<file path="config.mk">
export PLATFORM = ihp-sg13g2
export DESIGN_NAME = carry_cfg_loader
export DESIGN_NICKNAME = d
export VERILOG_FILES = /design/src/rtl/carry_cfg_pkg.sv /design/src/rtl/carry_cfg_shadow.sv /design/src/rtl/carry_cfg_loader.sv
export SDC_FILE = /design/constraint.sdc
export NUM_CORES = 1
export LEC_CHECK = 0
export BUFFER_PORTS_ARGS = -buffer_cell sg13g2_buf_2
export CORE_ASPECT_RATIO = 0.9
export CORE_MARGIN = 18
export CORE_UTILIZATION = 49
export CTS_CLUSTER_SIZE = 8
export DETAILED_ROUTE_END_ITERATION = 10
export GPL_ROUTABILITY_DRIVEN = 0
export GPL_TIMING_DRIVEN = 0
export PLACE_DENSITY = 0.74
export SKIP_LAST_GASP = 1
export SYNTH_ARGS = -nofsm -noshare
export SYNTH_HDL_FRONTEND = slang
export SYNTH_SLANG_ARGS = --single-unit
</file>
<file path="constraint.sdc">
create_clock -name clk -period 1.7 [get_ports clk]
set_input_delay 0.255 -clock clk [delete_from_list [all_inputs] [get_ports clk]]
set_output_delay 0.255 -clock clk [all_outputs]
set_load 0.05 [all_outputs]
</file>
<file path="src/rtl/carry_cfg_pkg.sv">
//------------------------------------------------------------------------------
// Module   : carry_cfg_pkg
// Purpose  : Shared constants and FSM encoding for the carry-chain config loader.
// Revision : 1.0 - initial release
//------------------------------------------------------------------------------
`default_nettype none

package carry_cfg_pkg;

  localparam int CFG_BITS_PER_SLICE = 5;
  localparam int CY0_LSB            = 0;
  localparam int CY0_W              = 3;
  localparam int CYO_BIT            = 3;
  localparam int BYP_BIT            = 4;

  typedef enum logic [1:0] {
    ST_IDLE   = 2'd0,
    ST_SHIFT  = 2'd1,
    ST_CHECK  = 2'd2,
    ST_COMMIT = 2'd3
  } cfg_state_e;

  // Number of data bits in a frame, excluding the trailing parity bit.
  function automatic int frame_data_bits(input int n_slices);
    return n_slices * CFG_BITS_PER_SLICE;
  endfunction

endpackage

`default_nettype wire

</file>
<file path="src/rtl/carry_cfg_shadow.sv">
//------------------------------------------------------------------------------
// Module   : carry_cfg_shadow
// Purpose  : Clearable shadow register written one bit at a time by index.
// Revision : 1.0 - initial release
//------------------------------------------------------------------------------
`default_nettype none

module carry_cfg_shadow #(
  parameter int TOTAL_BITS = 20,
  parameter int IDX_W      = $clog2(TOTAL_BITS + 1)
) (
  input  logic                  clk,
  input  logic                  rst,
  input  logic                  i_clr,
  input  logic                  i_wr_en,
  input  logic [IDX_W-1:0]      i_wr_idx,
  input  logic                  i_wr_bit,
  output logic [TOTAL_BITS-1:0] o_shadow
);

  logic [TOTAL_BITS-1:0] r_shadow;
  logic [TOTAL_BITS-1:0] w_hit;

  // One-hot decode of the write index; indices past TOTAL_BITS-1 hit nothing.
  for (genvar i = 0; i < TOTAL_BITS; i++) begin : g_dec
    assign w_hit[i] = i_wr_en && (i_wr_idx == IDX_W'(i));
  end

  always_ff @(posedge clk) begin
    if (rst || i_clr) begin
      r_shadow <= '0;
    end else begin
      r_shadow <= (r_shadow & ~w_hit) | ({TOTAL_BITS{i_wr_bit}} & w_hit);
    end
  end

  assign o_shadow = r_shadow;

endmodule

`default_nettype wire

</file>
<file path="src/rtl/carry_cfg_loader.sv">
//------------------------------------------------------------------------------
// Module   : carry_cfg_loader
// Purpose  : Serial, parity-checked loader for per-slice carry-chain selects.
// Revision : 1.0 - initial release
//------------------------------------------------------------------------------
`default_nettype none

module carry_cfg_loader
  import carry_cfg_pkg::*;
#(
  parameter int N_SLICES = 4
) (
  input  logic                  clk,
  input  logic                  reset,
  input  logic                  cfg_start,
  input  logic                  cfg_valid,
  input  logic                  cfg_data,
  output logic                  cfg_ready,
  output logic [3*N_SLICES-1:0] cy0_sel_bus,
  output logic [N_SLICES-1:0]   cyo_sel_bus,
  output logic [N_SLICES-1:0]   bypass_bus,
  output logic                  busy,
  output logic                  cfg_done,
  output logic                  cfg_err
);

  localparam int c_frame_bits = frame_data_bits(N_SLICES);
  localparam int c_cnt_w      = $clog2(c_frame_bits + 1);
  localparam logic [c_cnt_w-1:0] c_last_idx = c_cnt_w'(c_frame_bits - 1);

  cfg_state_e r_state;
  cfg_state_e w_state_next;

  logic [c_cnt_w-1:0]      r_cnt;
  logic                    r_parity;
  logic                    r_ready;
  logic                    r_busy;
  logic                    r_done;
  logic                    r_err;
  logic [3*N_SLICES-1:0]   r_cy0;
  logic [N_SLICES-1:0]     r_cyo;
  logic [N_SLICES-1:0]     r_byp;

  logic                    w_beat;
  logic                    w_clear;
  logic                    w_shift_wr;
  logic                    w_err_set;
  logic [c_frame_bits-1:0] w_shadow;
  logic [3*N_SLICES-1:0]   w_cy0;
  logic [N_SLICES-1:0]     w_cyo;
  logic [N_SLICES-1:0]     w_byp;

  // r_ready mirrors "state is SHIFT or CHECK", so it doubles as the beat qualifier.
  assign w_beat = cfg_valid && r_ready;

  always_ff @(posedge clk) begin
    if (reset) begin
      r_state <= ST_IDLE;
    end else begin
      r_state <= w_state_next;
    end
  end

  always_comb begin
    w_state_next = r_state;
    w_clear      = 1'b0;
    w_shift_wr   = 1'b0;
    w_err_set    = 1'b0;
    case (r_state)
      ST_IDLE: begin
        if (cfg_start) begin
          w_clear      = 1'b1;
          w_state_next = ST_SHIFT;
        end
      end
      ST_SHIFT: begin
        if (cfg_start) begin
          w_clear      = 1'b1;
          w_state_next = ST_SHIFT;
        end else if (w_beat) begin
          w_shift_wr = 1'b1;
          if (r_cnt == c_last_idx) begin
            w_state_next = ST_CHECK;
          end
        end
      end
      ST_CHECK: begin
        if (cfg_start) begin
          w_clear      = 1'b1;
          w_state_next = ST_SHIFT;
        end else if (w_beat) begin
          if (r_parity ^ cfg_data) begin
            w_err_set    = 1'b1;
            w_state_next = ST_IDLE;
          end else begin
            w_state_next = ST_COMMIT;
          end
        end
      end
      ST_COMMIT: begin
        w_state_next = ST_IDLE;
      end
      default: begin
        w_state_next = ST_IDLE;
      end
    endcase
  end

  carry_cfg_shadow #(
    .TOTAL_BITS (c_frame_bits),
    .IDX_W      (c_cnt_w)
  ) u_shadow (
    .clk      (clk),
    .rst      (reset),
    .i_clr    (w_clear),
    .i_wr_en  (w_shift_wr),
    .i_wr_idx (r_cnt),
    .i_wr_bit (cfg_data),
    .o_shadow (w_shadow)
  );

  for (genvar s = 0; s < N_SLICES; s++) begin : g_slice
    localparam int c_base = s * CFG_BITS_PER_SLICE;
    assign w_cy0[CY0_W*s +: CY0_W] = w_shadow[c_base + CY0_LSB +: CY0_W];
    assign w_cyo[s]                = w_shadow[c_base + CYO_BIT];
    assign w_byp[s]                = w_shadow[c_base + BYP_BIT];
  end

  // Status flags are registered from the next state so every output is a flop.
  always_ff @(posedge clk) begin
    if (reset) begin
      r_cnt    <= '0;
      r_parity <= 1'b0;
      r_ready  <= 1'b0;
      r_busy   <= 1'b0;
      r_done   <= 1'b0;
      r_err    <= 1'b0;
      r_cy0    <= '0;
      r_cyo    <= '0;
      r_byp    <= '0;
    end else begin
      r_ready <= (w_state_next == ST_SHIFT) || (w_state_next == ST_CHECK);
      r_busy  <= (w_state_next != ST_IDLE);
      r_done  <= (w_state_next == ST_COMMIT);

      if (w_clear) begin
        r_cnt    <= '0;
        r_parity <= 1'b0;
        r_err    <= 1'b0;
      end else if (w_shift_wr) begin
        r_cnt    <= r_cnt + c_cnt_w'(1);
        r_parity <= r_parity ^ cfg_data;
      end

      if (w_err_set) begin
        r_err <= 1'b1;
      end

      if (w_state_next == ST_COMMIT) begin
        r_cy0 <= w_cy0;
        r_cyo <= w_cyo;
        r_byp <= w_byp;
      end
    end
  end

  assign cfg_ready   = r_ready;
  assign busy        = r_busy;
  assign cfg_done    = r_done;
  assign cfg_err     = r_err;
  assign cy0_sel_bus = r_cy0;
  assign cyo_sel_bus = r_cyo;
  assign bypass_bus  = r_byp;

endmodule

`default_nettype wire

</file>
==> results of run 1 <==
==> cell families after synthesis <==
logic type / Yosys count
mux: 39
compound gates: 8
flops: 52
buf+inv: 15
xor+xnor: 7
simple gates: 124
other cells: 1
==> power groups by stage <==
stage | registers [W] | clock network (W) | logic, W
after global routing | 0.00165 | 0.000528 | 0.0000937
after CTS | 0.00166 | 0.000482 | 0.0000773
after global placement | 0.00168 | 0 | 0.0000665
final | 0.00166 | 0.000468 | 0.0000835
after floorplan | 0.00169 | 0 | 0.0000428
after detailed placement | 0.00168 | 0 | 0.0000754
==> synthesized netlist by cell type <==
cell type  instances  area (um2)
mux2_1            39         708
and2_1            23         209
nor4_2             1        21.8
or2_1              2        18.1
buf_4              1        14.5
inv_1              3        16.3
nor2_2             1        10.9
a21oi_1            2        18.1
nand3b_1           2        25.4
nor2b_1           47         426
or4_1              1        14.5
nor3_1             4        36.3
xor2_1             5        72.6
o21ai_1            2        18.1
nand2_1           20         145
xnor2_1            2        29.0
buf_1              9        65.3
dfrbpq_1          52        2550
a22oi_1            3        32.5
nand3_1            2        18.1
a221oi_1           1        14.5
nor4_1             4        43.5
tiehi              1        7.26
buf_8              2        47.2
nor2_1             6        43.5
nand2b_1          11        99.8
==> worst max-delay path, delay by kind of cell, from the launching register on <==
family / cells / cell delay [ns]
AO/OA/AOI/OAI: 1 / 0.22
buffers and inverters: 4 / 0.44
flip-flops: 1 / 0.21
multiplexers: 1 / 0.16
AND/OR/NAND/NOR: 3 / 0.45
==> stage by stage <==
stage               total power (W)  TNS, ns  util [%]  hold slack (ns)  cell area (um2)
finish                      0.00221        0      60.4            0.269             5630
global route                0.00228        0      60.4            0.261             5630
CTS                         0.00222        0      60.0            0.260             5590
detailed placement          0.00176    -3.70      58.2            0.292             5420
global placement            0.00175        0      57.2            0.285             5330
floorplan                   0.00173        0         -            0.270             5070
==> what timing repair did <==
action                                 in CTS  in global routing
setup endpoints to repair                  16                 16
resized for setup                           1                  3
setup buffers                               2                  4
pin swaps                                   2                  1
endpoints found under the hold margin       0                  0
==> flip-flops by register name, indices dropped and copies added, names as in the netlist <==
| signal | count |
|---|---|
| r_state | 2 |
| cyo_sel_bus | 4 |
| r_cnt | 5 |
| r_parity | 1 |
| cfg_err | 1 |
| u_shadow.o_shadow | 20 |
| cy0_sel_bus | 12 |
| bypass_bus | 4 |
| cfg_done | 1 |
| busy | 1 |
| cfg_ready | 1 |
==> worst max path at each step <==
stage	startpoint	endpoint	slack [ns]	cells past startpoint
final	cfg_ready	cy0_sel_bus[2]	0.1	9
after global routing	cfg_ready	cy0_sel_bus[2]	0.001	9
after CTS	cfg_ready	cy0_sel_bus[2]	0.05	9
after detailed placement	cfg_start	cy0_sel_bus[11]	-0.27	10
after global placement	cfg_start	cy0_sel_bus[2]	0.11	8
after floorplan	cfg_ready	cy0_sel_bus[10]	0.23	7
==> per-layer routing <==
layer | global-route usage [%] | wire length, um
Metal2 | 16.5 | 4140
Metal3 | 9.95 | 3430
Metal5 | 0 | 0
Metal4 | 0 | 179
==> final cells by class <==
class | count | area, um2
Inverter | 3 | 16.3
Fill cell | 495 | 3690
Clock inverter | 4 | 21.8
Clock buffer | 9 | 131
Multi-Input combinational cell | 178 | 2000
Buffer | 12 | 127
Tie cell | 52 | 377
Timing Repair Buffer | 47 | 403
Sequential cell | 52 | 2550
==> results.toml, run 1 <==
[power]
combPwrFrac_pct = 3.8
ir_worst_vdd_mv = 2.36
p_int_w = 0.00188
p_leak_nw = 254
swShare_pct = 14.8
p_per_area_mw_per_mm2 = 392
p_sw_w = 0.000328
pwr-share-clk_pct = 21.2
seq_power_share_pct = 75.0

[grt]
gr-total-overflow = 0
grt_max_degree = 9
grt_usage_pct = 6.37
grt_pass1_wl_um = 12200
first_global_vias = 1907
antenna_found_initial = 0

[worst_setup_path]
slowest_stage = "or4_1"
r2r_cells = 9
cp_max_fo = 8
slowest_delay_ns = 0.25
worstPathArrival_ns = 1.72
cp_cell_sequence = "nand3b_1, buf_4, buf_2, or4_1, a221oi_1, nor2_2, buf_8, buf_2, mux2_1"
required_ns = 1.82
rrSetupSlack_ns = 0.1
crit_path_frequent_cell = "buf_2"
path_class = "reg -> reg"
r2r-start = "cfg_ready"
endpoint_kind = "flop"
critPathLaunchType = "flop"
rr_endpoint = "cy0_sel_bus[2]"

[floorplanning]
core.rowCount = 24
die_h_um = 129
dieArea_mm2 = 0.0180
coreArea_mm2 = 0.00932
tap_cells = 0
boundaryPins = 29
die_w_um = 139
initial_utilization_pct = 50.5

[finish]
drive_gt1_share_pct = 12.6
layout.cells.non_filler = 357
final_cell_mix = "52 x dfrbpq_1, 52 x tiehi, 47 x nor2b_1, 39 x mux2_1, 30 x buf_2"
antenna_cells = 0
fin_nets = 360
syn2layout_area_growth_pct = 19.7

[logic_synthesis]
syn-instance-count = 246
syn_area_mm2 = 0.00470
yosys.area_share.simple_pct = 23.7
synth_xor_area_share_pct = 2.16
synth-seq-cells = 52
synth-compound-area-share_pct = 1.77
ys_warn_count = 1
synth_area_per_cell_um2 = 19.1
ys_types = 26
synth.mux.area_fraction_pct = 15.0
yosysSeqAreaShare_pct = 54.2
synth_comb_area_leader = "simple AND/OR/NAND/NOR gates"

[worst_hold_path]
min_to = "u_shadow.o_shadow[14]"
hold_path_startpoint = "reset"
hold_depth = 3
hold_class = "in -> reg"

[clocking]
cts_made_buffers = 9
hold_buffers = 0
cts_htree_levels = 3
cts_tree = "done"
cts_root_buf = "buf_4"
clk_pin_slew_ns = 0.05
clk_latency_ns = 0.24
clock_sink_count = 52
cts_buffer_depth = 2

[timing]
final-setup-viol-count = 0
slew_headroom_pct = 82.3
timing.final.ws_setup_ns = 0.0974
tightest_slew_ns = 0.443
drv_slew = 0
finalHoldViolations = 0
rsz0062_at_grt = "no"
min_period_ns = 1.60
skew_ns = 0.00587
fin_crit_sh_pct = 94.3
fmax_mhz = 624
drv_fanout = 0

[run_status]
outcome = "finished, final reports clean"

[routing]
num_vias = 1816
drt-pass1-iter-count = 4
avgViaCountPerCell = 5.09
wl_per_cell_um = 21.7
routed_wl_um = 7750
antenna_left = 0
drcViolationCount = 0
drtIter0Drc = 137

[placement]
dp_hpwl_um = 5970
pre_cts_slack_ns = -0.267
io_buffers = 28
dp_cells = 338

[job]
cap_violations = 0
(Power assumes the default switching activity.)
==> run 2: changes to the inputs <==
Clock period 1.7 ns to 2 ns, I/O delays scaled along.
==> results.toml, run 2 (synthesis results as in run 1) <==
[run_status]
outcome = "finished, final reports clean"

[finish]
final_util_pct = 59.8
syn2layout_area_growth_pct = 18.5
layout.cells.non_filler = 351
drive_gt1_share_pct = 12.0
layout.area.seq_mm2 = 0.00255
fillCellCount = 498
antenna_cells = 0
multi_input_area_mm2 = 0.00200
final_cell_mix = "52 x dfrbpq_1, 52 x tiehi, 47 x nor2b_1, 39 x mux2_1, 28 x buf_2"
fin_nets = 354
largest_reg_flops = 20

[routing]
routed_wl_um = 7650
avgViaCountPerCell = 5.12
drtIter0Drc = 137
wl_per_cell_um = 21.8
drt-pass1-iter-count = 4
num_vias = 1798
antenna_left = 0
drcViolationCount = 0

[power]
p_leak_nw = 257
ir_worst_vdd_mv = 2.00
p_per_area_mw_per_mm2 = 336

[floorplanning]
boundaryPins = 29
dieArea_mm2 = 0.0180
die_w_um = 139
tap_cells = 0
die_h_um = 129
initial_utilization_pct = 50.5
coreArea_mm2 = 0.00932
core.rowCount = 24

[grt]
grt_pass1_wl_um = 12200
antenna_found_initial = 0
first_global_vias = 1903
top_usage_layer = "Metal2"
grt_use_metal4_pct = 0
gr-total-overflow = 0
grt_usage_pct = 6.36
metal2_usage_pct = 16.5
grt_util_metal3_pct = 9.93
grt_max_degree = 9

[worst_setup_path]
path_class = "reg -> reg"
r2r_cells = 9
r2r-start = "cfg_ready"
rr_endpoint = "cy0_sel_bus[11]"
cp_max_fo = 8
endpoint_kind = "flop"
critPathLaunchType = "flop"
startpoint = "cfg_ready"
rrSetupSlack_ns = 0.17
required_ns = 2.12
worstPathArrival_ns = 1.95

[timing]
drv_slew = 0
skew_ns = 0.00371
min_period_ns = 1.83
whs_ns = 0.299
final-setup-viol-count = 0
drv_fanout = 0
tightest_slew_ns = 0.448
tns_ns = 0
rsz0062_at_grt = "no"
fmax_mhz = 546
timing.final.ws_setup_ns = 0.167
slew_headroom_pct = 82.1
fin_crit_sh_pct = 91.6
finalHoldViolations = 0

[clocking]
cts_made_buffers = 9
hold_buffers = 0
clk_pin_slew_ns = 0.05
post_cts_resized = 0
clock_sink_count = 52
postCtsSetupRepairBufs = 0
cts_buffer_depth = 2
cts_htree_levels = 3
cts_tree = "done"
cts_root_buf = "buf_4"
clk_latency_ns = 0.24

[worst_hold_path]
min_to = "u_shadow.o_shadow[15]"
hold_class = "reg -> reg"
hold_path_startpoint = "u_shadow.o_shadow[15]"
hold_depth = 2

[job]
cap_violations = 0

[placement]
io_buffers = 28
pre_cts_slack_ns = -0.0119
dp_cells = 338
dp_hpwl_um = 5970
-- run 2: cell types whose count changed in the layout (fill, tap and decap cells not counted) --
cell	previous run	this run
buf_1	25	22
buf_2	30	28
buf_4	11	10
-- run 2: how the worst max path moves through the flow --
stage / cells past startpoint / endpoint / slack, ns
final: 9 / cy0_sel_bus[11] / 0.17
after global routing: 9 / cy0_sel_bus[11] / 0.01
after CTS: 9 / cy0_sel_bus[11] / 0.17
after detailed placement: 10 / cy0_sel_bus[11] / -0.01
after global placement: 8 / cy0_sel_bus[2] / 0.36
after floorplan: 7 / cy0_sel_bus[10] / 0.53
-- run 2: final cells by class --
| cell class | instances | area share, % |
|---|---|---|
| tie cells | 52 | 6.77 |
| plain buffers | 12 | 2.28 |
| repair buffers | 41 | 6.25 |
| multi-input cells | 178 | 36.0 |
| clock inverters | 4 | 0.391 |
| clock buffers | 9 | 2.34 |
| flip-flops and latches | 52 | 45.7 |
| inverters | 3 | 0.293 |
-- run 2: metal layers --
metal   up-vias  wire [um]
Metal1     1014          -
Metal2      755       4150
Metal3       29       3380
Metal4        0        118
Metal5        -          0
-- run 2: metrics by stage --
step / total power [W] / cell area [um2]
2_1_floorplan: 0.00147 / 5070
3_3_place_gp: 0.00148 / 5330
3_5_place_dp: 0.00149 / 5420
4_1_cts: 0.00188 / 5570
5_1_grt: 0.00193 / 5570
6_report: 0.00187 / 5570
-- run 2: worst max-delay path, stage by stage, from the launching register on --
cell and delay (ns):
dfrbpq_1 0.20, nand3b_1 0.09, buf_4 0.09, buf_1 0.13, or4_1 0.27, a221oi_1 0.28
nor2_2 0.13, buf_8 0.11, buf_1 0.22, mux2_1 0.20
-- run 2: power by group --
| group | total, W | switching (W) | internal (W) |
|---|---|---|---|
| Clock | 0.000397 | 0.000225 | 0.000172 |
| Combinational | 0.0000659 | 0.0000482 | 0.0000176 |
| Sequential | 0.00141 | 0.00000239 | 0.00141 |
| Total | 0.00187 | 0.000275 | 0.00160 |
